Note: the PDK is modified. The flow below ran on ASAP7 with modified .lib files, in which the cells' delays, pin capacitances and power were randomly rescaled. The results are therefore not those of the original ASAP7. The other PDK files (.lef, .gds, wire RC) are unchanged.

[src/rtl/pipe_stage_chain.sv]
// Elastic chain of DEPTH pipeline stage registers with per-stage stall/flush,
// output backpressure, occupancy and saturating squash accounting.
module pipe_stage_chain #(
    parameter int unsigned WIDTH      = 32,
    parameter int unsigned DEPTH      = 4,
    parameter bit          FLUSH_ZERO = 1'b1
) (
    input  logic                     Clk,
    input  logic                     rst,
    input  logic                     in_valid,
    input  logic [WIDTH-1:0]         in_data,
    output logic                     in_ready,
    input  logic [DEPTH-1:0]         stall,
    input  logic [DEPTH-1:0]         flush,
    output logic                     out_valid,
    output logic [WIDTH-1:0]         out_data,
    input  logic                     out_ready,
    output logic [DEPTH-1:0]         stage_valid,
    output logic [DEPTH*WIDTH-1:0]   stage_data,
    output logic [$clog2(DEPTH+1)-1:0] occupancy,
    output logic [15:0]              squash_cnt
);
    localparam int unsigned OCC_W = $clog2(DEPTH + 1);

    logic [DEPTH-1:0] r_valid;
    logic [WIDTH-1:0] r_data [DEPTH];
    logic [15:0]      r_squash;

    logic [DEPTH-1:0] w_ready;
    logic [DEPTH-1:0] w_xfer;
    logic [WIDTH-1:0] w_src [DEPTH];
    logic [16:0]      w_squash_sum;
    logic [OCC_W-1:0] w_occ;

    // Ready ripples from the consumer backwards; a running accumulator keeps
    // each bit free of reads from its own vector.
    always_comb begin : ready_chain
        logic w_acc;
        w_acc   = out_ready;
        w_ready = '0;
        for (int unsigned k = 0; k < DEPTH; k++) begin
            w_acc = !stall[DEPTH-1-k] && (!r_valid[DEPTH-1-k] || w_acc);
            w_ready[DEPTH-1-k] = w_acc;
        end
    end

    for (genvar g = 0; g < DEPTH; g++) begin : g_stage
        if (g == 0) begin : g_head
            assign w_xfer[g] = in_valid;
            assign w_src[g]  = in_data;
        end else begin : g_link
            assign w_xfer[g] = r_valid[g-1] && !stall[g-1];
            assign w_src[g]  = r_data[g-1];
        end
        assign stage_data[g*WIDTH +: WIDTH] = r_data[g];
    end

    // A flushed stage destroys whatever it would have held after the edge:
    // the incoming entry when it is loading, otherwise its current entry.
    always_comb begin
        w_squash_sum = {1'b0, r_squash};
        w_occ        = '0;
        for (int unsigned k = 0; k < DEPTH; k++) begin
            if (flush[k] && (w_ready[k] ? w_xfer[k] : r_valid[k])) begin
                w_squash_sum = w_squash_sum + 17'd1;
            end
            w_occ = w_occ + OCC_W'(r_valid[k]);
        end
    end

    always_ff @(posedge Clk) begin
        if (!rst) begin
            r_valid  <= '0;
            r_squash <= '0;
            for (int unsigned k = 0; k < DEPTH; k++) begin
                r_data[k] <= '0;
            end
        end else begin
            for (int unsigned k = 0; k < DEPTH; k++) begin
                if (flush[k]) begin
                    r_valid[k] <= 1'b0;
                    if (FLUSH_ZERO) begin
                        r_data[k] <= '0;
                    end
                end else if (w_ready[k]) begin
                    r_valid[k] <= w_xfer[k];
                    r_data[k]  <= w_src[k];
                end
            end
            r_squash <= w_squash_sum[16] ? 16'hFFFF : w_squash_sum[15:0];
        end
    end

    assign in_ready    = w_ready[0];
    assign out_valid   = r_valid[DEPTH-1] && !stall[DEPTH-1];
    assign out_data    = r_data[DEPTH-1];
    assign stage_valid = r_valid;
    assign occupancy   = w_occ;
    assign squash_cnt  = r_squash;

endmodule
[config.mk]
export PLATFORM = asap7
export DESIGN_NAME = pipe_stage_chain
export DESIGN_NICKNAME = d
export VERILOG_FILES = /design/src/rtl/pipe_stage_chain.sv
export SDC_FILE = /design/constraint.sdc
export NUM_CORES = 1
export LEC_CHECK = 0
export BUFFER_PORTS_ARGS = -buffer_cell BUFx4_ASAP7_75t_R
export CORE_MARGIN = 0.5
export CORE_UTILIZATION = 55
export CORNER = TC
export CTS_BUF_LIST = BUFx4_ASAP7_75t_R BUFx8_ASAP7_75t_R BUFx16f_ASAP7_75t_R
export DETAILED_ROUTE_END_ITERATION = 8
export GPL_ROUTABILITY_DRIVEN = 0
export PLACE_DENSITY_LB_ADDON = 0.3
export SLEW_MARGIN = 0
export SYNTH_ARGS = -nofsm -noshare
export SYNTH_HDL_FRONTEND = slang
export SYNTH_SLANG_ARGS = --single-unit
export TC_NLDM_LIB_FILES = /design/modified/asap7sc7p5t_AO_RVT_TT_nldm_211120.lib /design/modified/asap7sc7p5t_INVBUF_RVT_TT_nldm_220122.lib /design/modified/asap7sc7p5t_OA_RVT_TT_nldm_211120.lib /design/modified/asap7sc7p5t_SIMPLE_RVT_TT_nldm_211120.lib /design/modified/asap7sc7p5t_SEQ_RVT_TT_nldm_220123.lib
[constraint.sdc]
# times in ps, capacitances in fF
create_clock -name Clk -period 610 [get_ports Clk]
set_clock_uncertainty 20 [all_clocks]
set_input_delay 91.5 -clock Clk [delete_from_list [all_inputs] [get_ports Clk]]
set_output_delay 91.5 -clock Clk [all_outputs]
set_load 1 [all_outputs]
[asap7_excerpts/config.mk]
# Some lines of asap7/config.mk
# The design's config.mk overrides what is set with ?=.
export DONT_USE_CELLS          = *x1p*_ASAP7* *xp*_ASAP7*
export DONT_USE_CELLS          += SDF* ICG*
export MIN_ROUTING_LAYER       ?= M2
export MIN_CLK_ROUTING_LAYER   ?= M4
export MAX_ROUTING_LAYER       ?= M7
[asap7_excerpts/tech.lef]
# Some lines of asap7/lef/asap7_tech_1x_201209.lef
LAYER M1
  TYPE ROUTING ;
  DIRECTION VERTICAL ;
  PITCH 0.036 ;
  WIDTH 0.018 ;
END M1
LAYER M2
  TYPE ROUTING ;
  DIRECTION HORIZONTAL ;
  WIDTH 0.018 ;
  PITCH 0.045 0.036 ;
END M2
LAYER M3
  TYPE ROUTING ;
  DIRECTION VERTICAL ;
  PITCH 0.036 ;
  WIDTH 0.018 ;
END M3
LAYER M4
  TYPE ROUTING ;
  DIRECTION HORIZONTAL ;
  PITCH 0.048 ;
  WIDTH 0.024 ;
END M4
LAYER M5
  TYPE ROUTING ;
  DIRECTION VERTICAL ;
  PITCH 0.048 ;
  WIDTH 0.024 ;
END M5
LAYER M6
  TYPE ROUTING ;
  DIRECTION HORIZONTAL ;
  PITCH 0.064 ;
  WIDTH 0.032 ;
END M6
LAYER M7
  TYPE ROUTING ;
  DIRECTION VERTICAL ;
  PITCH 0.064 ;
  WIDTH 0.032 ;
  TYPE ROUTING ;
  DIRECTION VERTICAL ;
END M7
# Some lines of asap7/lef/asap7sc7p5t_28_R_1x_220121a.lef
SITE asap7sc7p5t
  CLASS CORE ;
  SIZE 0.054 BY 0.270 ;
END asap7sc7p5t
[asap7_excerpts/setRC.tcl]
# Some lines of asap7/setRC.tcl
# kohm/um and fF/um, for estimates until the routed wires are extracted.
set_layer_rc -layer M2 -resistance 4.62311E-02 -capacitance 1.84542E-01
set_layer_rc -layer M3 -resistance 3.63251E-02 -capacitance 1.53955E-01
set_layer_rc -layer M4 -resistance 2.03083E-02 -capacitance 1.89434E-01
set_layer_rc -layer M5 -resistance 1.93005E-02 -capacitance 1.71593E-01
set_layer_rc -layer M6 -resistance 1.18619E-02 -capacitance 1.76146E-01
set_layer_rc -layer M7 -resistance 1.25311E-02 -capacitance 1.47030E-01
set_wire_rc -signal -resistance 3.23151E-02 -capacitance 1.73323E-01
set_wire_rc -clock -resistance 5.13971E-02 -capacitance 1.44549E-01
[asap7_excerpts/modified/cells.lib]
/* modified .lib (not the original values) */
/* Excerpt of the modified library that the flow read. Cells: for some kinds of gate, the type with
   the most total area after synthesis (run 1). Some cells of the worst setup path after layout (run
   1) are included. Delay tables are given for some arcs of that path, cut to the rows and columns
   near its slews and loads. Of an arc's conditions, only those that set its delay on the path are
   kept. The other tables are samples, cut to their first index points. Units and nominal
   conditions, the same in each file, are given once. Other cells, attributes and tables are
   omitted. */
/* /design/modified/asap7sc7p5t_AO_RVT_TT_nldm_211120.lib (modified) */
library (asap7sc7p5t_AO_RVT_TT_nldm_211120) {
  delay_model : table_lookup;
  capacitive_load_unit (1,ff);
  leakage_power_unit : "1pW";
  time_unit : "1ps";
  voltage_unit : "1V";
  nom_voltage : 0.7;
  lu_table_template (delay_template_7x7_x1) {
    variable_1 : input_net_transition;
    variable_2 : total_output_net_capacitance;
  }
  cell (AO21x1_ASAP7_75t_R) {
    area : 0.08748;
    leakage_power () {
      value : 77.6531;
    }
    pin (Y) {
      direction : output;
      function : "(A1 * A2) + (B)";
      max_capacitance : 46.08;
    }
    pin (A1) {
      direction : input;
      capacitance : 0.43926;
      rise_capacitance : 0.43926;
      fall_capacitance : 0.432508;
    }
    pin (A2) {
      direction : input;
      capacitance : 0.450316;
      rise_capacitance : 0.450316;
      fall_capacitance : 0.449992;
    }
    pin (B) {
      direction : input;
      capacitance : 0.450882;
      rise_capacitance : 0.445963;
      fall_capacitance : 0.450882;
    }
  }
  cell (AO22x1_ASAP7_75t_R) {
    area : 0.13122;
    pin (Y) {
      direction : output;
      function : "(A1 * A2) + (B1 * B2)";
      max_capacitance : 46.08;
      timing () {
        related_pin : "A2";
        timing_sense : positive_unate;
        timing_type : combinational;
        when : "(A1 * !B1 * B2)";
        cell_fall (delay_template_7x7_x1) {
          index_1 ("10, 20");
          index_2 ("0.72, 1.44");
          values ( \
            "16.857, 18.9997", \
            "18.4991, 20.6384" \
          );
        }
      }
    }
    pin (A1) {
      direction : input;
      capacitance : 0.294896;
      rise_capacitance : 0.294896;
      fall_capacitance : 0.294461;
    }
    pin (A2) {
      direction : input;
      capacitance : 0.322775;
      rise_capacitance : 0.319365;
      fall_capacitance : 0.322775;
    }
    pin (B1) {
      direction : input;
      capacitance : 0.313576;
      rise_capacitance : 0.313576;
      fall_capacitance : 0.309355;
    }
    pin (B2) {
      direction : input;
      capacitance : 0.334519;
      rise_capacitance : 0.334519;
      fall_capacitance : 0.334359;
    }
  }
}
/* /design/modified/asap7sc7p5t_INVBUF_RVT_TT_nldm_220122.lib (modified) */
library (asap7sc7p5t_INVBUF_RVT_TT_nldm_211120) {
  lu_table_template (delay_template_7x7_x1) {
    variable_1 : input_net_transition;
    variable_2 : total_output_net_capacitance;
  }
  power_lut_template (power_template_7x7_x1) {
    variable_1 : input_transition_time;
    variable_2 : total_output_net_capacitance;
  }
  cell (BUFx2_ASAP7_75t_R) {
    area : 0.0729;
    leakage_power () {
      value : 107.777;
    }
    pin (Y) {
      direction : output;
      function : "A";
      max_capacitance : 92.16;
      timing () {
        related_pin : "A";
        timing_sense : positive_unate;
        timing_type : combinational;
        cell_rise (delay_template_7x7_x1) {
          index_1 ("5, 10, 20");
          index_2 ("1.44, 2.88");
          values ( \
            "10.4549, 12.5018", \
            "11.5523, 13.5562", \
            "13.5467, 15.5641" \
          );
        }
      }
      internal_power () {
        related_pin : "A";
        rise_power (power_template_7x7_x1) {
          index_1 ("5, 10");
          index_2 ("1.44, 2.88, 5.76");
          values ( \
            "0.182483, 0.191209, 0.199089", \
            "0.178655, 0.186657, 0.195581" \
          );
        }
      }
    }
    pin (A) {
      direction : input;
      capacitance : 0.571679;
      rise_capacitance : 0.571679;
      fall_capacitance : 0.571626;
    }
  }
  cell (INVx1_ASAP7_75t_R) {
    area : 0.04374;
    leakage_power () {
      value : 34.2764;
    }
    pin (Y) {
      direction : output;
      function : "!A";
      max_capacitance : 46.08;
      timing () {
        related_pin : "A";
        timing_sense : negative_unate;
        timing_type : combinational;
        cell_rise (delay_template_7x7_x1) {
          index_1 ("5, 10, 20");
          index_2 ("0.72, 1.44");
          values ( \
            "4.14429, 5.90475", \
            "5.21962, 6.96954", \
            "6.95592, 9.16116" \
          );
        }
      }
    }
    pin (A) {
      direction : input;
      capacitance : 0.657124;
      rise_capacitance : 0.657124;
      fall_capacitance : 0.656826;
    }
  }
}
/* /design/modified/asap7sc7p5t_OA_RVT_TT_nldm_211120.lib (modified) */
library (asap7sc7p5t_OA_RVT_TT_nldm_211120) {
  lu_table_template (delay_template_7x7_x1) {
    variable_1 : input_net_transition;
    variable_2 : total_output_net_capacitance;
  }
  power_lut_template (power_template_7x7_x1) {
    variable_1 : input_transition_time;
    variable_2 : total_output_net_capacitance;
  }
  cell (OA211x2_ASAP7_75t_R) {
    area : 0.11664;
    leakage_power () {
      value : 90.3142;
    }
    pin (Y) {
      direction : output;
      function : "(A1 * B * C) + (A2 * B * C)";
      max_capacitance : 92.16;
      internal_power () {
        related_pin : "C";
        when : "(!A1 * A2 * B)";
        rise_power (power_template_7x7_x1) {
          index_1 ("5, 10, 20");
          index_2 ("1.44, 2.88");
          values ( \
            "0.111295, 0.114951", \
            "0.110129, 0.113867", \
            "0.109299, 0.112751" \
          );
        }
      }
    }
    pin (A1) {
      direction : input;
      capacitance : 0.405116;
      rise_capacitance : 0.400992;
      fall_capacitance : 0.405116;
    }
    pin (A2) {
      direction : input;
      capacitance : 0.429034;
      rise_capacitance : 0.42882;
      fall_capacitance : 0.429034;
    }
    pin (B) {
      direction : input;
      capacitance : 0.326864;
      rise_capacitance : 0.326864;
      fall_capacitance : 0.321666;
    }
    pin (C) {
      direction : input;
      capacitance : 0.335697;
      rise_capacitance : 0.335697;
      fall_capacitance : 0.32856;
    }
  }
  cell (OA21x2_ASAP7_75t_R) {
    area : 0.10206;
    pin (Y) {
      direction : output;
      function : "(A1 * B) + (A2 * B)";
      max_capacitance : 92.16;
      timing () {
        related_pin : "A1";
        timing_sense : positive_unate;
        timing_type : combinational;
        cell_rise (delay_template_7x7_x1) {
          index_1 ("20, 40, 80");
          index_2 ("1.44, 2.88");
          values ( \
            "22.2334, 25.3462", \
            "27.0218, 30.2019", \
            "33.6189, 36.8845" \
          );
        }
      }
    }
    pin (A1) {
      direction : input;
      capacitance : 0.460388;
      rise_capacitance : 0.45413;
      fall_capacitance : 0.460388;
    }
    pin (A2) {
      direction : input;
      capacitance : 0.48546;
      rise_capacitance : 0.484657;
      fall_capacitance : 0.48546;
    }
    pin (B) {
      direction : input;
      capacitance : 0.475303;
      rise_capacitance : 0.475303;
      fall_capacitance : 0.469042;
    }
  }
}
/* /design/modified/asap7sc7p5t_SIMPLE_RVT_TT_nldm_211120.lib (modified) */
library (asap7sc7p5t_SIMPLE_RVT_TT_nldm_211120) {
  lu_table_template (delay_template_7x7_x1) {
    variable_1 : input_net_transition;
    variable_2 : total_output_net_capacitance;
  }
  cell (AND3x1_ASAP7_75t_R) {
    area : 0.08748;
    leakage_power () {
      value : 42.3192;
    }
    pin (Y) {
      direction : output;
      function : "(A * B * C)";
      max_capacitance : 46.08;
    }
    pin (A) {
      direction : input;
      capacitance : 0.477702;
      rise_capacitance : 0.477173;
      fall_capacitance : 0.477702;
    }
    pin (B) {
      direction : input;
      capacitance : 0.447942;
      rise_capacitance : 0.447942;
      fall_capacitance : 0.438292;
    }
    pin (C) {
      direction : input;
      capacitance : 0.447355;
      rise_capacitance : 0.447355;
      fall_capacitance : 0.436814;
    }
  }
  cell (AND5x1_ASAP7_75t_R) {
    area : 0.11664;
    pin (Y) {
      direction : output;
      function : "(A * B * C * D * E)";
      max_capacitance : 368.64;
      timing () {
        related_pin : "B";
        timing_sense : positive_unate;
        timing_type : combinational;
        cell_rise (delay_template_7x7_x1) {
          index_1 ("20, 40");
          index_2 ("5.76, 11.52, 23.04");
          values ( \
            "49.0511, 68.1126, 105.118", \
            "52.6444, 71.7172, 108.717" \
          );
        }
      }
    }
    pin (A) {
      direction : input;
      capacitance : 0.417518;
      rise_capacitance : 0.41597;
      fall_capacitance : 0.417518;
    }
    pin (B) {
      direction : input;
      capacitance : 0.378806;
      rise_capacitance : 0.378806;
      fall_capacitance : 0.370154;
    }
    pin (C) {
      direction : input;
      capacitance : 0.378055;
      rise_capacitance : 0.378055;
      fall_capacitance : 0.368458;
    }
    pin (D) {
      direction : input;
      capacitance : 0.37922;
      rise_capacitance : 0.37922;
      fall_capacitance : 0.368766;
    }
    pin (E) {
      direction : input;
      capacitance : 0.409069;
      rise_capacitance : 0.409069;
      fall_capacitance : 0.397803;
    }
  }
  cell (FAx1_ASAP7_75t_R) {
    area : 0.20412;
    leakage_power () {
      value : 180.361;
    }
    pin (CON) {
      direction : output;
      function : "(!A * !B) + (!A * !CI) + (!B * !CI)";
      max_capacitance : 46.08;
      timing () {
        related_pin : "A";
        timing_sense : negative_unate;
        timing_type : combinational;
        cell_rise (delay_template_7x7_x1) {
          index_1 ("5, 10");
          index_2 ("0.72, 1.44");
          values ( \
            "16.9035, 21.8621", \
            "18.3115, 23.3174" \
          );
        }
      }
    }
    pin (SN) {
      direction : output;
      function : "(A * B * !CI) + (A * !B * CI) + (!A * B * CI) + (!A * !B * !CI)";
      max_capacitance : 46.08;
    }
    pin (A) {
      direction : input;
      capacitance : 2.0462;
      rise_capacitance : 2.04208;
      fall_capacitance : 2.0462;
    }
    pin (B) {
      direction : input;
      capacitance : 2.23632;
      rise_capacitance : 2.23536;
      fall_capacitance : 2.23632;
    }
    pin (CI) {
      direction : input;
      capacitance : 1.6738;
      rise_capacitance : 1.67138;
      fall_capacitance : 1.6738;
    }
  }
  cell (NAND2x1_ASAP7_75t_R) {
    area : 0.08748;
    leakage_power () {
      value : 46.5301;
    }
    pin (Y) {
      direction : output;
      function : "(!A) + (!B)";
      max_capacitance : 46.08;
      timing () {
        related_pin : "A";
        timing_sense : negative_unate;
        timing_type : combinational;
        cell_rise (delay_template_7x7_x1) {
          index_1 ("5, 10, 20");
          index_2 ("0.72, 1.44");
          values ( \
            "9.44316, 12.1406", \
            "11.0042, 13.7901", \
            "14.3331, 17.0666" \
          );
        }
      }
    }
    pin (A) {
      direction : input;
      capacitance : 0.871361;
      rise_capacitance : 0.871361;
      fall_capacitance : 0.839494;
    }
    pin (B) {
      direction : input;
      capacitance : 0.871491;
      rise_capacitance : 0.870182;
      fall_capacitance : 0.871491;
    }
  }
  cell (NOR2x1_ASAP7_75t_R) {
    area : 0.08748;
    leakage_power () {
      value : 52.5202;
    }
    pin (Y) {
      direction : output;
      function : "(!A * !B)";
      max_capacitance : 46.08;
      timing () {
        related_pin : "A";
        timing_sense : negative_unate;
        timing_type : combinational;
        cell_rise (delay_template_7x7_x1) {
          index_1 ("5, 10");
          index_2 ("0.72, 1.44");
          values ( \
            "6.55228, 8.53302", \
            "7.6138, 9.61018" \
          );
        }
      }
    }
    pin (A) {
      direction : input;
      capacitance : 0.771047;
      rise_capacitance : 0.742082;
      fall_capacitance : 0.771047;
    }
    pin (B) {
      direction : input;
      capacitance : 0.783229;
      rise_capacitance : 0.783229;
      fall_capacitance : 0.781327;
    }
  }
  cell (OR2x2_ASAP7_75t_R) {
    area : 0.08748;
    pin (Y) {
      direction : output;
      function : "(A) + (B)";
      max_capacitance : 92.16;
      timing () {
        related_pin : "B";
        timing_sense : positive_unate;
        timing_type : combinational;
        cell_fall (delay_template_7x7_x1) {
          index_1 ("20, 40, 80");
          index_2 ("2.88, 5.76");
          values ( \
            "33.5132, 39.7254", \
            "40.0487, 46.2924", \
            "49.3617, 55.8027" \
          );
        }
      }
    }
    pin (A) {
      direction : input;
      capacitance : 0.456045;
      rise_capacitance : 0.445912;
      fall_capacitance : 0.456045;
    }
    pin (B) {
      direction : input;
      capacitance : 0.468688;
      rise_capacitance : 0.468688;
      fall_capacitance : 0.467603;
    }
  }
  cell (OR3x1_ASAP7_75t_R) {
    area : 0.08748;
    leakage_power () {
      value : 87.92;
    }
    pin (Y) {
      direction : output;
      function : "(A) + (B) + (C)";
      max_capacitance : 46.08;
    }
    pin (A) {
      direction : input;
      capacitance : 0.532358;
      rise_capacitance : 0.532358;
      fall_capacitance : 0.530471;
    }
    pin (B) {
      direction : input;
      capacitance : 0.497756;
      rise_capacitance : 0.487569;
      fall_capacitance : 0.497756;
    }
    pin (C) {
      direction : input;
      capacitance : 0.498013;
      rise_capacitance : 0.486876;
      fall_capacitance : 0.498013;
    }
  }
  cell (XNOR2x1_ASAP7_75t_R) {
    area : 0.17496;
    pin (Y) {
      direction : output;
      function : "(A * B) + (!A * !B)";
      max_capacitance : 46.08;
      timing () {
        related_pin : "B";
        timing_sense : positive_unate;
        timing_type : combinational;
        when : "A";
        cell_fall (delay_template_7x7_x1) {
          index_1 ("10, 20, 40");
          index_2 ("1.44, 2.88");
          values ( \
            "18.1413, 21.8867", \
            "21.1013, 24.8366", \
            "26.0107, 29.8227" \
          );
        }
      }
    }
    pin (A) {
      direction : input;
      capacitance : 1.51956;
      rise_capacitance : 1.48636;
      fall_capacitance : 1.51956;
    }
    pin (B) {
      direction : input;
      capacitance : 1.51635;
      rise_capacitance : 1.50544;
      fall_capacitance : 1.51635;
    }
  }
  cell (XNOR2x2_ASAP7_75t_R) {
    area : 0.16038;
    leakage_power () {
      value : 104.076;
    }
    pin (Y) {
      direction : output;
      function : "(A * B) + (!A * !B)";
      max_capacitance : 92.16;
    }
    pin (A) {
      direction : input;
      capacitance : 0.972655;
      rise_capacitance : 0.968393;
      fall_capacitance : 0.972655;
    }
    pin (B) {
      direction : input;
      capacitance : 0.940348;
      rise_capacitance : 0.940348;
      fall_capacitance : 0.83577;
    }
  }
}
/* /design/modified/asap7sc7p5t_SEQ_RVT_TT_nldm_220123.lib (modified) */
library (asap7sc7p5t_SEQ_RVT_TT_nldm_220123) {
  lu_table_template (delay_template_7x7) {
    variable_1 : input_net_transition;
    variable_2 : total_output_net_capacitance;
  }
  power_lut_template (passive_power_template_7x1) {
    variable_1 : input_transition_time;
  }
  cell (DFFHQNx1_ASAP7_75t_R) {
    area : 0.2916;
    leakage_power () {
      value : 110.274;
    }
    pin (QN) {
      direction : output;
      function : "IQN";
      max_capacitance : 46.08;
      timing () {
        related_pin : "CLK";
        timing_sense : non_unate;
        timing_type : rising_edge;
        cell_fall (delay_template_7x7) {
          index_1 ("5, 10");
          index_2 ("5.76, 11.52, 23.04");
          values ( \
            "58.5244, 75.4423, 106.727", \
            "59.95, 76.8638, 108.163" \
          );
        }
      }
    }
    pin (CLK) {
      direction : input;
      capacitance : 0.460494;
      rise_capacitance : 0.460233;
      fall_capacitance : 0.460494;
      internal_power () {
        when : "(!D * !QN)";
        fall_power (passive_power_template_7x1) {
          index_1 ("5, 10, 20");
          values ( \
            "0.522192, 0.519069, 0.5137" \
          );
        }
      }
    }
    pin (D) {
      direction : input;
      capacitance : 0.542057;
      rise_capacitance : 0.542057;
      fall_capacitance : 0.539035;
    }
    ff (IQN,IQNN) {
      clocked_on : "CLK";
      next_state : "!D";
    }
  }
}
(results with the modified .lib)
Word level (Yosys, flattened, before mapping) --
Memory sizes are Yosys's and may differ from the RTL's. Index checks and enable logic that the tools add are counted.
Word-level totals: bits in registers 20, RAM bits 128, input port bits 44, output and inout bits 185, logic and storage cells 96, memories 1
Memory list:
- r_data | depth 4, bits a word 32, rd ports 4, clocked after Yosys merged registers in 0, write ports 4, line 26 | logic [WIDTH-1:0] r_data [DEPTH];
Operators by class: add/sub/neg operators 7, mux-type cells 46, bitwise operators 9, reductions and logical operators 28
Operators by type and width (count):
- 32-bit two-way mux | 8
- 17-bit two-way mux | 4
- 17-bit by 1-bit adder with 17-bit output (second input constant) | 3
- 1-bit two-way mux | 33
- 16-bit by 1-bit adder with 17-bit output (second input constant) | 1
- 16-bit two-way mux | 1
- 1-bit logical AND | 12
- 1-bit zero test | 8
- 1-bit OR | 8
- 2-bit OR reduction | 4
- 1-bit logical OR | 4
- 2-bit by 1-bit adder with 3-bit output | 1
- 3-bit by 1-bit adder with 3-bit output | 1
- 1-bit by 1-bit adder with 2-bit output | 1
- 1-bit NOT | 1

Longest topological paths before layout --
Gate-level depths: netlist (run 1).
depth after elaboration 19, mapped depth 15

Worst setup path before layout (run 1) --
Ideal clock, no wire load.
path kind input to register, from input stall[1], to register r_squash[10] (netlist: squash_cnt[10]), library setup time 12.5 ps, arrival 486.4 ps, data required time 577.5 ps, slack 91.1 ps, cell stages on the path 14, cell sequence BUFx2 > OR2x2 > OA22x2 > AO21x1 > OR5x1 > OR4x1 > XNOR2x2 > OR4x1 > OR2x2 > XNOR2x2 > AND5x1 > AO21x2 > BUFx6f > OA21x2
On the way: longest elaborated chain between the ends 14
RTL lines:
- start: declaration | line 13 | input logic [DEPTH-1:0] stall,
- 1-bit zero test (*) | line 42, 52
- 1-bit logical AND | line 42 | w_acc = !stall[DEPTH-1-k] && (!r_valid[DEPTH-1-k] || w_acc);
- 1-bit logical OR | line 42
- 1-bit logical AND | line 42
- 1-bit two-way mux
- 1-bit logical AND | line 64 | if (flush[k] && (w_ready[k] ? w_xfer[k] : r_valid[k])) begin
- 17-bit two-way mux | line 64
- 17-bit by 1-bit adder with 17-bit output | line 65 | w_squash_sum = w_squash_sum + 17'd1;
- 17-bit two-way mux | line 64
- 17-bit by 1-bit adder with 17-bit output | line 65
- 17-bit two-way mux (*) | line 64
- 17-bit by 1-bit adder with 17-bit output | line 65
- 17-bit two-way mux (*) | line 64
- 16-bit two-way mux (*) | line 90 | r_squash <= w_squash_sum[16] ? 16'hFFFF : w_squash_sum[15:0];
- end signal: assignment | line 90
- end: declaration | line 27 | logic [15:0] r_squash;
Every way passes the cells marked *; elsewhere a longest branch is shown, timed or not. A chain may end at the register's enable or synchronous reset.

Worst setup path after layout (run 1) --
from register r_squash[3] (netlist: squash_cnt[3]), to register r_squash[2] (netlist: squash_cnt[2])
On the way: longest elaborated chain between the ends 9
RTL lines (line):
- 16-bit by 1-bit adder with 17-bit output | 65
- 17-bit two-way mux (*) | 64
- 17-bit by 1-bit adder with 17-bit output | 65
- 17-bit two-way mux (*) | 64
- 17-bit by 1-bit adder with 17-bit output | 65
- 17-bit two-way mux (*) | 64
- 17-bit by 1-bit adder with 17-bit output | 65
- 17-bit two-way mux (*) | 64
- 16-bit two-way mux (*) | 90
Marks and branches as above.

Cells and area after synthesis (run 1), for the excerpt's cell types --
Instances and area:
- DFFHQNx1 | count 148, area 43.157 sq um
- BUFx2 | count 214, area 15.601 sq um
- OA211x2 | count 130, area 15.163 sq um
- INVx1 | count 159, area 6.955 sq um
- AO21x1 | count 53, area 4.636 sq um
- NAND2x1 | count 49, area 4.287 sq um
- OR3x1 | count 48, area 4.199 sq um
- XNOR2x2 | count 26, area 4.170 sq um
- OR2x2 | count 46, area 4.024 sq um
- OA21x2 | count 29, area 2.960 sq um
- AND3x1 | count 19, area 1.662 sq um
- NOR2x1 | count 18, area 1.575 sq um
- AND5x1 | count 6, area 0.700 sq um
- XNOR2x1 | count 4, area 0.700 sq um
- FAx1 | count 1, area 0.204 sq um
- AO22x1 | count 1, area 0.131 sq um
- other types (22) | count 111, area 13.895 sq um
- all cells | count 1062, area 124.017 sq um

Slew, load and delay along the final worst setup path (run 1) --
With extracted wires. A load is pins plus wire; the timer also models wire resistance, so a delay can differ from the table's value at that load.
Start of the path: path kind register to register, clock arrival at the launching flip-flop 63.2 ps
Arcs:
- DFFHQNx1 | arc CLK -> QN, transitions rise -> fall, wire delay to the input 0.0 ps, input slew 8.0 ps, load 6.54 fF, cell delay 60.8 ps
- OR4x1 | arc D -> Y, transitions fall -> fall, wire delay to the input 2.0 ps, input slew 50.6 ps, load 3.17 fF, cell delay 61.1 ps
- OR4x1 | arc D -> Y, transitions fall -> fall, wire delay to the input 0.1 ps, input slew 34.7 ps, load 1.84 fF, cell delay 52.2 ps
- OR2x2 | arc B -> Y, transitions fall -> fall, wire delay to the input 0.2 ps, input slew 24.9 ps, load 3.56 fF, cell delay 36.5 ps
- OR5x1 | arc E -> Y, transitions fall -> fall, wire delay to the input 0.3 ps, input slew 21.0 ps, load 1.77 fF, cell delay 59.6 ps
- XNOR2x1 | arc B -> Y, transitions fall -> fall, wire delay to the input 0.2 ps, input slew 27.2 ps, load 2.50 fF, cell delay 25.5 ps
- OR3x1 | arc A -> Y, transitions fall -> fall, wire delay to the input 0.3 ps, input slew 19.4 ps, load 1.33 fF, cell delay 35.4 ps
- AO22x1 | arc A2 -> Y, transitions fall -> fall, wire delay to the input 0.1 ps, input slew 17.6 ps, load 1.31 fF, cell delay 19.8 ps
- OR3x1 | arc C -> Y, transitions fall -> fall, wire delay to the input 0.1 ps, input slew 9.9 ps, load 1.56 fF, cell delay 36.1 ps
- XNOR2x1 | arc A -> Y, transitions fall -> rise, wire delay to the input 0.1 ps, input slew 19.5 ps, load 3.05 fF, cell delay 20.1 ps
- AND5x1 | arc B -> Y, transitions rise -> rise, wire delay to the input 0.3 ps, input slew 29.4 ps, load 1.83 fF, cell delay 37.7 ps
- AO21x2 | arc A2 -> Y, transitions rise -> rise, wire delay to the input 0.1 ps, input slew 20.8 ps, load 7.52 fF, cell delay 24.8 ps
- OA21x2 | arc A1 -> Y, transitions rise -> rise, wire delay to the input 1.1 ps, input slew 25.9 ps, load 0.60 fF, cell delay 21.8 ps
End of the path: arrival 559.5 ps, data required time 639.2 ps, slack 79.8 ps

(results with the modified .lib)
==> results of run 1 <==
logic make-up after synthesis:
| logic type | count (synthesis) |
|---|---|
| simple gates | 246 |
| buf+inv | 375 |
| fa+ha+maj | 1 |
| flops | 148 |
| compound gates | 254 |
| xor+xnor | 38 |
per-layer routing:
layer	GRT usage (%)	up-vias	part of all wire, %
M6	0	0	0
M1	-	3494	-
M4	3.50	142	11
M3	24.1	583	49
M7	0	-	0
M5	3.22	0	3.4
M2	28.2	4821	37
final cells by class:
class / count / area [sq um] / area share [%]
Tap cell: 110 / 3.21 / 2.23
Clock buffer: 21 / 6.37 / 4.44
Inverter: 159 / 6.95 / 4.84
Sequential cell: 148 / 43.2 / 30.1
Clock inverter: 11 / 1.66 / 1.16
Multi-Input combinational cell: 539 / 58.0 / 40.4
Timing Repair Buffer: 238 / 24.2 / 16.9
power groups by stage:
stage | clock, mW | sequential, mW | combinational (mW)
after floorplan | 0 | 0.285 | 0.0561
after global placement | 0 | 0.285 | 0.0780
after detailed placement | 0 | 0.285 | 0.0787
after CTS | 0.386 | 0.280 | 0.0790
after global routing | 0.395 | 0.280 | 0.0828
final | 0.383 | 0.280 | 0.0788
final timing paths:
kind                                    start              to  slack [ps]  cells after the start
worst min register to register  r_data[1][11]   r_data[2][11]          35                      2
worst max register to register  squash_cnt[3]   squash_cnt[2]          80                     12
worst max-delay path            squash_cnt[3]   squash_cnt[2]          80                     12
worst min-delay path                 flush[2]  stage_valid[2]          16                      2
layout by cell type, fill, tap and decap left out, types with 4 or more instances in the layout:
cell type,count
AND2x2,16
AND3x1,19
AND4x1,16
AND5x1,6
AO21x1,53
AOI21x1,10
BUFx16f,19
BUFx3,9
BUFx4,229
DFFHQNx1,148
INVx1,159
NAND2x1,49
NOR2x1,18
OA211x2,130
OA21x2,29
OAI21x1,6
OR2x2,46
OR3x1,48
OR4x1,16
OR5x1,8
XNOR2x1,4
XNOR2x2,26
XOR2x2,8
synthesized netlist by cell type:
cell type	n
DFFHQNx1	148
NAND3x1	1
AND5x1	6
AO31x2	3
NOR3x1	3
OA33x2	1
FAx1	1
OA21x2	29
XOR2x2	8
OAI21x1	6
AND2x2	16
AO211x2	1
NAND2x1	49
AO22x1	1
AO21x2	1
AOI221x1	2
OA31x2	2
OAI22x1	1
AND3x1	19
AO221x1	3
AND4x1	16
INVx1	159
OR2x2	46
AO32x1	3
OR3x1	48
XNOR2x1	4
AOI211x1	3
NOR2x1	18
AO21x1	53
BUFx2	214
OR4x1	16
OA22x2	2
AOI22x1	3
AOI21x1	10
BUFx6f	2
OA211x2	130
XNOR2x2	26
OR5x1	8
worst max-delay path: stages (launching register included):
cell,delay (ps)
DFFHQNx1,61
OR4x1,61
OR4x1,52
OR2x2,36
OR5x1,60
XNOR2x1,26
OR3x1,35
AO22x1,20
OR3x1,36
XNOR2x1,20
AND5x1,38
AO21x2,25
OA21x2,22
registers in the layout (all words and copies together) (netlist names):
name / flops
r_data: 128
squash_cnt: 16
stage_valid: 4
per-stage QoR:
| step | instances | cell area [sq um] | hold WS, ps |
|---|---|---|---|
| finish | 1226 | 144 | 16.4 |
| global route | 1226 | 144 | 14.5 |
| CTS | 1226 | 144 | 15.7 |
| detailed placement | 1194 | 136 | 40.5 |
| global placement | 1194 | 136 | 40.3 |
| floorplan | 1062 | 124 | 42.8 |
==> results.py, run 1 <==
metrics = {
    "sta": {
        "finalMaxSlewViolations": 0,
        "fin_crit_ps": 530,
        "fin_ws_ps": 79.8,
        "tightest_slew_ps": 148,
        "grt_setup_unrepaired": "false",
        "finalCritPeriodShare_pct": 86.9,
        "relSlewSlack_pct": 53.8,
        "tns_ps": 0,
        "finalHoldViolations": 0,
        "max_freq_ghz": 1.89,
        "setup_violations": 0,
    },
    "cts": {
        "clockRootBuffer": "BUFx4",
        "cts_sinks": 148,
        "h-tree-depth": 4,
        "insertion_delay_ps": 66,
        "cts_tree": "built",
        "clk_pin_slew_ps": 9,
        "post-cts-setup-buffers": 0,
        "cts_hold_buf": 0,
        "numCtsBuffers": 17,
        "cts.repair.resized": 0,
        "clock_path_buffers": 2,
    },
    "detailed_routing": {
        "wl_per_cell_um": 2.10,
        "drt_iter0_markers": 253,
        "dr_total_vias": 9040,
        "m3_length_mm": 1.25,
        "m2_length_um": 954,
        "wl_m4_um": 279,
        "finalWirelength_mm": 2.57,
        "drtPass1Iterations": 4,
        "viasPerCell": 7.37,
        "drc_errors": 0,
        "antenna_left": 0,
    },
    "logic_synthesis": {
        "synth_comb_area_leader": "compound AO/OA/AOI/OAI gates",
        "synth_cell_type_count": 38,
        "seq_area_frac_synth_pct": 34.8,
        "synth_nets": 1107,
        "synth_cells": 1062,
        "synth_top_area_share_pct": 34.8,
        "synth-adder-area-share_pct": 0.165,
        "ys_ff_latch": 148,
        "yosys.area_share.simple_pct": 18.3,
        "synth.cell_area_sq_um": 124,
        "yosys_warnings": 1,
        "synth_area_leaders": "DFFHQNx1 35%, BUFx2 13%, OA211x2 12%",
        "syn_area_per_cell_sq_um": 0.117,
        "synth_top_area_cell": "DFFHQNx1",
        "synth_xor_area_share_pct": 4.96,
        "synth_compound_gate_area_share_pct": 23.4,
    },
    "die": {
        "fp.dieH_um": 16.0,
        "dieArea_sq_um": 257,
        "die_x_um": 16.0,
        "rows": 55,
        "core-area_sq_um": 222,
        "initial_core_util_pct": 55.8,
        "ioPinCount": 229,
    },
    "power_and_ir_drop": {
        "combPwrFrac_pct": 10.6,
        "p_seq_share_pct": 37.8,
        "clockPowerShare_pct": 51.6,
        "leakage_nw": 99.4,
        "switchingPower_uw": 184,
        "p_total_uw": 742,
        "ir_worst_vdd_v": 0.00243,
        "swShare_pct": 24.8,
        "p_per_area_mw_per_mm2": 5170,
        "internal_power_uw": 558,
    },
    "worst_setup_path": {
        "critical_path_arrival_ps": 559,
        "cp-start-kind": "flip-flop",
        "worstSetupPathType": "reg2reg",
        "cp_max_fo": 14,
        "crit_required_ps": 639,
        "end_kind": "flip-flop",
    },
    "final_layout": {
        "final_net_count": 1148,
        "diodes": 0,
        "drive_gt1_share_pct": 47.9,
        "fin_util_pct": 64.6,
        "syn_to_final_growth_pct": 15.8,
        "fillers": 1178,
    },
    "grt": {
        "grt_max_degree": 43,
        "grt_use_total_pct": 12.1,
        "grt_pass1_wl_mm": 4.08,
        "grt-ovfl-total": 0,
        "grt_pass1_vias": 8216,
    },
    "placement": {
        "dpl.hpwl_mm": 1.90,
        "io_buffers": 228,
        "pre_cts_slack_ps": 48.9,
    },
    "run": {
        "cap_violations": 0,
    },
    "outcome": {
        "status": "complete, no violations",
    },
    "min_path": {
        "hold_path.class": "in2reg",
    },
}
(Power assumes the default switching activity.)
==> inputs of run 2 (changes only) <==
==> constraint.sdc (replaced) <==
# times in ps, capacitances in fF
create_clock -name Clk -period 610 [get_ports Clk]
set_clock_uncertainty 20 [all_clocks]
set_input_delay 61 -clock Clk [delete_from_list [all_inputs] [get_ports Clk]]
set_output_delay 61 -clock Clk [all_outputs]
set_load 1 [all_outputs]
(results with the modified .lib)
==> run 2 against run 1 <==
  * Critical path type unchanged
  * Largest power group unchanged
  * Combinational power down 2%
  * Critical endpoint is now squash_cnt[7]
  * Fmax down 2.9%
  * Die area unchanged
  * Register-to-register slack worse by 16 ps
  * Highest routed layer unchanged
  * Worst setup slack worse by 16 ps
  * Worst hold slack worse by 14 ps
==> results.py, run 2 (same netlist as run 1, synthesis figures left out) <==
metrics = {
    "detailed_routing": {
        "finalWirelength_mm": 2.52,
        "dr_total_vias": 9015,
        "antenna_left": 0,
        "wl_per_cell_um": 2.06,
        "drt_iter0_markers": 287,
        "viasPerCell": 7.37,
        "drtPass1Iterations": 4,
        "drc_errors": 0,
    },
    "final_layout": {
        "fin_cells": 1224,
        "final_common_cell": "BUFx4",
        "diodes": 0,
        "layout_common_cells": "230 x BUFx4, 159 x INVx1, 148 x DFFHQNx1",
        "final_net_count": 1146,
        "drive_gt1_share_pct": 47.8,
        "largest_reg_flops": 128,
        "syn_to_final_growth_pct": 15.6,
        "largest-register": "r_data",
    },
    "grt": {
        "grt-ovfl-total": 0,
        "grt_max_degree": 65,
        "grt_pass1_wl_mm": 4.03,
        "grt_pass1_vias": 8122,
        "grt_use_total_pct": 11.9,
    },
    "die": {
        "dieArea_sq_um": 257,
        "fp.dieH_um": 16.0,
        "die_x_um": 16.0,
        "ioPinCount": 229,
        "initial_core_util_pct": 55.8,
        "core-area_sq_um": 222,
        "rows": 55,
    },
    "worst_setup_path": {
        "crit_required_ps": 639,
        "r2r_cells": 12,
        "cp-start-kind": "flip-flop",
        "end_kind": "flip-flop",
        "critical_path_arrival_ps": 575,
        "worstSetupPathType": "reg2reg",
        "cp_max_fo": 15,
    },
    "power_and_ir_drop": {
        "internal_power_uw": 587,
        "combPwrFrac_pct": 10.1,
        "switchingPower_uw": 177,
        "swShare_pct": 23.2,
        "p_per_area_mw_per_mm2": 5330,
        "leakage_nw": 99.7,
        "p_seq_share_pct": 36.7,
        "clockPowerShare_pct": 53.1,
        "ir_worst_vdd_v": 0.00290,
    },
    "outcome": {
        "status": "complete, no violations",
    },
    "placement": {
        "numPlacedInstances": 1189,
        "dpl.hpwl_mm": 1.85,
        "pre_cts_slack_ps": 60.4,
        "io_buffers": 228,
    },
    "cts": {
        "numCtsBuffers": 17,
        "clockRootBuffer": "BUFx4",
        "cts_hold_buf": 2,
        "cts_sinks": 148,
        "clk_pin_slew_ps": 10,
        "cts_tree": "built",
        "clock_path_buffers": 2,
        "insertion_delay_ps": 65,
        "cts.repair.resized": 0,
        "h-tree-depth": 4,
        "post-cts-setup-buffers": 0,
    },
    "sta": {
        "fin_crit_ps": 546,
        "grt_setup_unrepaired": "false",
        "tns_ps": 0,
        "finalCritPeriodShare_pct": 89.5,
        "fin_ws_ps": 64.0,
        "setup_violations": 0,
        "max_freq_ghz": 1.83,
        "finalHoldViolations": 0,
        "relSlewSlack_pct": 39.4,
        "tightest_slew_ps": 194,
        "finalMaxSlewViolations": 0,
    },
    "run": {
        "cap_violations": 0,
    },
    "min_path": {
        "hold_path.class": "in2reg",
        "hold_depth": 4,
    },
}
run 2: layout make-up:
cell class,count,area (sq um)
clock inverter,7,0.860
tap,110,3.21
clock buffer,25,7.29
timing repair buffer,236,23.9
fill,1141,78.7
sequential,148,43.2
multi-input combinational,539,58.0
inverter,159,6.95
run 2: power groups by stage:
| stage | Combinational, mW | Sequential, mW | Clock, mW |
|---|---|---|---|
| finish | 0.0774 | 0.281 | 0.406 |
| global route | 0.0813 | 0.281 | 0.418 |
| detailed placement | 0.0768 | 0.286 | 0 |
| global placement | 0.0764 | 0.286 | 0 |
| CTS | 0.0774 | 0.281 | 0.409 |
| floorplan | 0.0561 | 0.285 | 0 |
run 2: worst paths after layout:
check	slack (ps)	start	end
setup / recovery	64	squash_cnt[0]	squash_cnt[7]
hold / removal	2	flush[2]	stage_valid[2]
setup reg to reg	64	squash_cnt[0]	squash_cnt[7]
hold reg to reg	37	r_data[1][0]	r_data[2][0]
run 2: worst max-delay path: stages (launching register included):
cell and delay [ps]:
DFFHQNx1 73, OR4x1 66, OR4x1 51, OR2x2 35, OR5x1 58, XNOR2x1 25, OR3x1 35, AO22x1 20
OR3x1 36, XNOR2x1 20, AND5x1 38, AO21x2 27, OA21x2 24
run 2: stage by stage:
stage                     utilization [%]  hold slack [ps]  cell area [sq um]  power (mW)
after floorplan                         -             36.7                124       0.341
after global placement               60.8             40.3                135       0.362
after detailed placement             60.8             40.4                135       0.362
after CTS                            64.5             1.13                143       0.767
after global routing                 64.6             1.27                143       0.780
final                                64.6             2.18                143       0.764
run 2: per-layer routing:
layer,GRT usage [%],vias to the layer above,wire (um)
M4,3.44,137,229
M1,-,3488,-
M7,0,-,0
M5,3.81,0,103
M6,0,0,0
M3,23.7,566,1240
M2,27.1,4824,945
==> inputs of run 3 (changes only) <==
- REMOVE_ABC_BUFFERS: unset -> 1
(results with the modified .lib)
==> run 3 against run 2 <==
  * Final area decreased by 0.72%
  * Total power is 4.8% lower
  * Non-clock buffer count is the same
  * Combinational power grew 2%
  * Critical endpoint is now squash_cnt[6]
  * Largest cell class unchanged
  * Largest power group unchanged
  * Highest routed layer unchanged
==> results.py, run 3 (same netlist as run 1, synthesis figures left out) <==
metrics = {
    "sta": {
        "finalCritPeriodShare_pct": 88.0,
        "finalMaxSlewViolations": 0,
        "tightest_slew_ps": 203,
        "relSlewSlack_pct": 36.5,
        "fin_crit_ps": 537,
        "tns_ps": 0,
        "setup_violations": 0,
        "finalHoldViolations": 0,
        "max_freq_ghz": 1.86,
        "grt_setup_unrepaired": "false",
    },
    "placement": {
        "dpl.hpwl_mm": 1.88,
        "place_area_sq_um": 135,
        "io_buffers": 228,
    },
    "cts": {
        "cts_tree": "built",
        "post-cts-setup-buffers": 0,
        "clockRootBuffer": "BUFx4",
        "cts_sinks": 148,
        "h-tree-depth": 4,
        "insertion_delay_ps": 64,
        "clock_path_buffers": 2,
        "numCtsBuffers": 17,
        "clk_pin_slew_ps": 8,
    },
    "die": {
        "initial_core_util_pct": 55.8,
        "dieArea_sq_um": 257,
        "fp.dieH_um": 16.0,
        "core-area_sq_um": 222,
        "ioPinCount": 229,
        "rows": 55,
        "die_x_um": 16.0,
    },
    "power_and_ir_drop": {
        "p_per_area_mw_per_mm2": 5110,
        "leakage_nw": 98.7,
        "ir_worst_vdd_v": 0.00249,
    },
    "worst_setup_path": {
        "crit_required_ps": 638,
        "worst-path-buf-inv": 0,
        "r2r_end": "squash_cnt[6]",
        "crit_family": "simple AND/OR/NAND/NOR gates",
        "critical_path_arrival_ps": 565,
        "timing.rr.start": "squash_cnt[1]",
        "cp-start-kind": "flip-flop",
        "crit_path_max_incr_delay_ps": 62,
        "critPathSlowestCell": "OR4x1",
        "end_kind": "flip-flop",
        "r2r_cells": 12,
        "cp_cell_sequence": "OR4x1 -> OR4x1 -> OR2x2 -> OR5x1 -> XNOR2x1 -> OR3x1 -> AO22x1 -> OR3x1 -> XNOR2x1 -> AND5x1 -> AO21x2 -> OA21x2",
        "regToRegSetupSlack_ps": 73,
        "cp_max_fo": 14,
        "worstSetupPathType": "reg2reg",
    },
    "detailed_routing": {
        "viasPerCell": 7.54,
        "wl_m4_um": 327,
        "drt_iter0_markers": 226,
        "finalWirelength_mm": 2.70,
        "wl_per_cell_um": 2.21,
        "m3_length_mm": 1.31,
        "drtPass1Iterations": 4,
        "routed.top_layer": "M5",
        "dr_total_vias": 9217,
        "antenna_left": 0,
        "m2_length_um": 956,
        "drc_errors": 0,
    },
    "final_layout": {
        "layout_common_cells": "231 x BUFx4, 159 x INVx1, 148 x DFFHQNx1",
        "largest_reg_flops": 128,
        "drive_gt1_share_pct": 47.8,
        "final_common_cell": "BUFx4",
        "syn_to_final_growth_pct": 14.8,
        "final_net_count": 1146,
        "diodes": 0,
        "largest-register": "r_data",
        "design_area_sq_um": 142,
        "fin_util_pct": 64.1,
    },
    "grt": {
        "grt_use_total_pct": 12.7,
        "grt_pass1_wl_mm": 4.24,
        "grt_pass1_vias": 8463,
        "grt-ovfl-total": 0,
        "grt_max_degree": 65,
    },
    "min_path": {
        "min-delay-start": "flush[2]",
        "hold_end": "stage_valid[2]",
        "hold_depth": 4,
        "hold_path.class": "in2reg",
    },
    "outcome": {
        "status": "complete, no violations",
    },
    "run": {
        "cap_violations": 0,
    },
}
-- run 3: stage by stage --
stage / hold slack, ps / setup slack [ps] / power (mW) / cells
finish: 4.00 / 73.1 / 0.728 / 1223
CTS: 1.54 / 78.0 / 0.729 / 1223
floorplan: 36.7 / 0.00655 / 0.324 / 846
global placement: 40.4 / 61.9 / 0.363 / 1190
global route: 1.73 / 61.1 / 0.743 / 1223
detailed placement: 40.6 / 56.8 / 0.363 / 1190
-- run 3: cell type report --
cell class | instances | area (sq um)
flip-flops and latches | 148 | 43.2
inverters | 159 | 6.95
repair buffers | 236 | 23.9
clock inverters | 9 | 0.700
fillers | 1147 | 79.8
well taps | 110 | 3.21
clock buffers | 22 | 6.40
multi-input cells | 539 | 58.0
-- run 3: power by group --
part / switching (mW) / internal, mW / leakage, nW
logic: 0.0369 / 0.0420 / 74.5
clock network: 0.131 / 0.237 / 8.48
registers: 0.00420 / 0.276 / 15.8
-- run 3: how the worst max path moves through the flow --
stage / startpoint / to / slack, ps / cells past startpoint
3_5_place_dp: stall[1] / squash_cnt[0] / 57 / 13
4_1_cts: squash_cnt[1] / squash_cnt[6] / 78 / 12
3_3_place_gp: stall[1] / squash_cnt[0] / 62 / 13
5_1_grt: squash_cnt[1] / squash_cnt[6] / 61 / 12
6_report: squash_cnt[1] / squash_cnt[6] / 73 / 12
2_1_floorplan: stage_valid[3] / squash_cnt[0] / 0.007 / 12
-- run 3: routing by layer --
layer,GRT usage [%],vias to the layer above
M7,0,-
M6,0,0
M5,4.09,0
M4,5.01,148
M3,25.4,679
M2,27.6,4901
M1,-,3489
-- run 3: what timing repair did --
| action | 4_1_cts | 5_1_grt |
|---|---|---|
| gates resized for setup | 0 | 0 |
| hold buffers | 2 | 0 |
| endpoints found under the hold margin | 1 | 0 |
-- run 3: tightest hold or removal path, cell delays in order --
cell and delay, ps:
BUFx2 8, BUFx4 13, BUFx2 10, AOI211x1 5
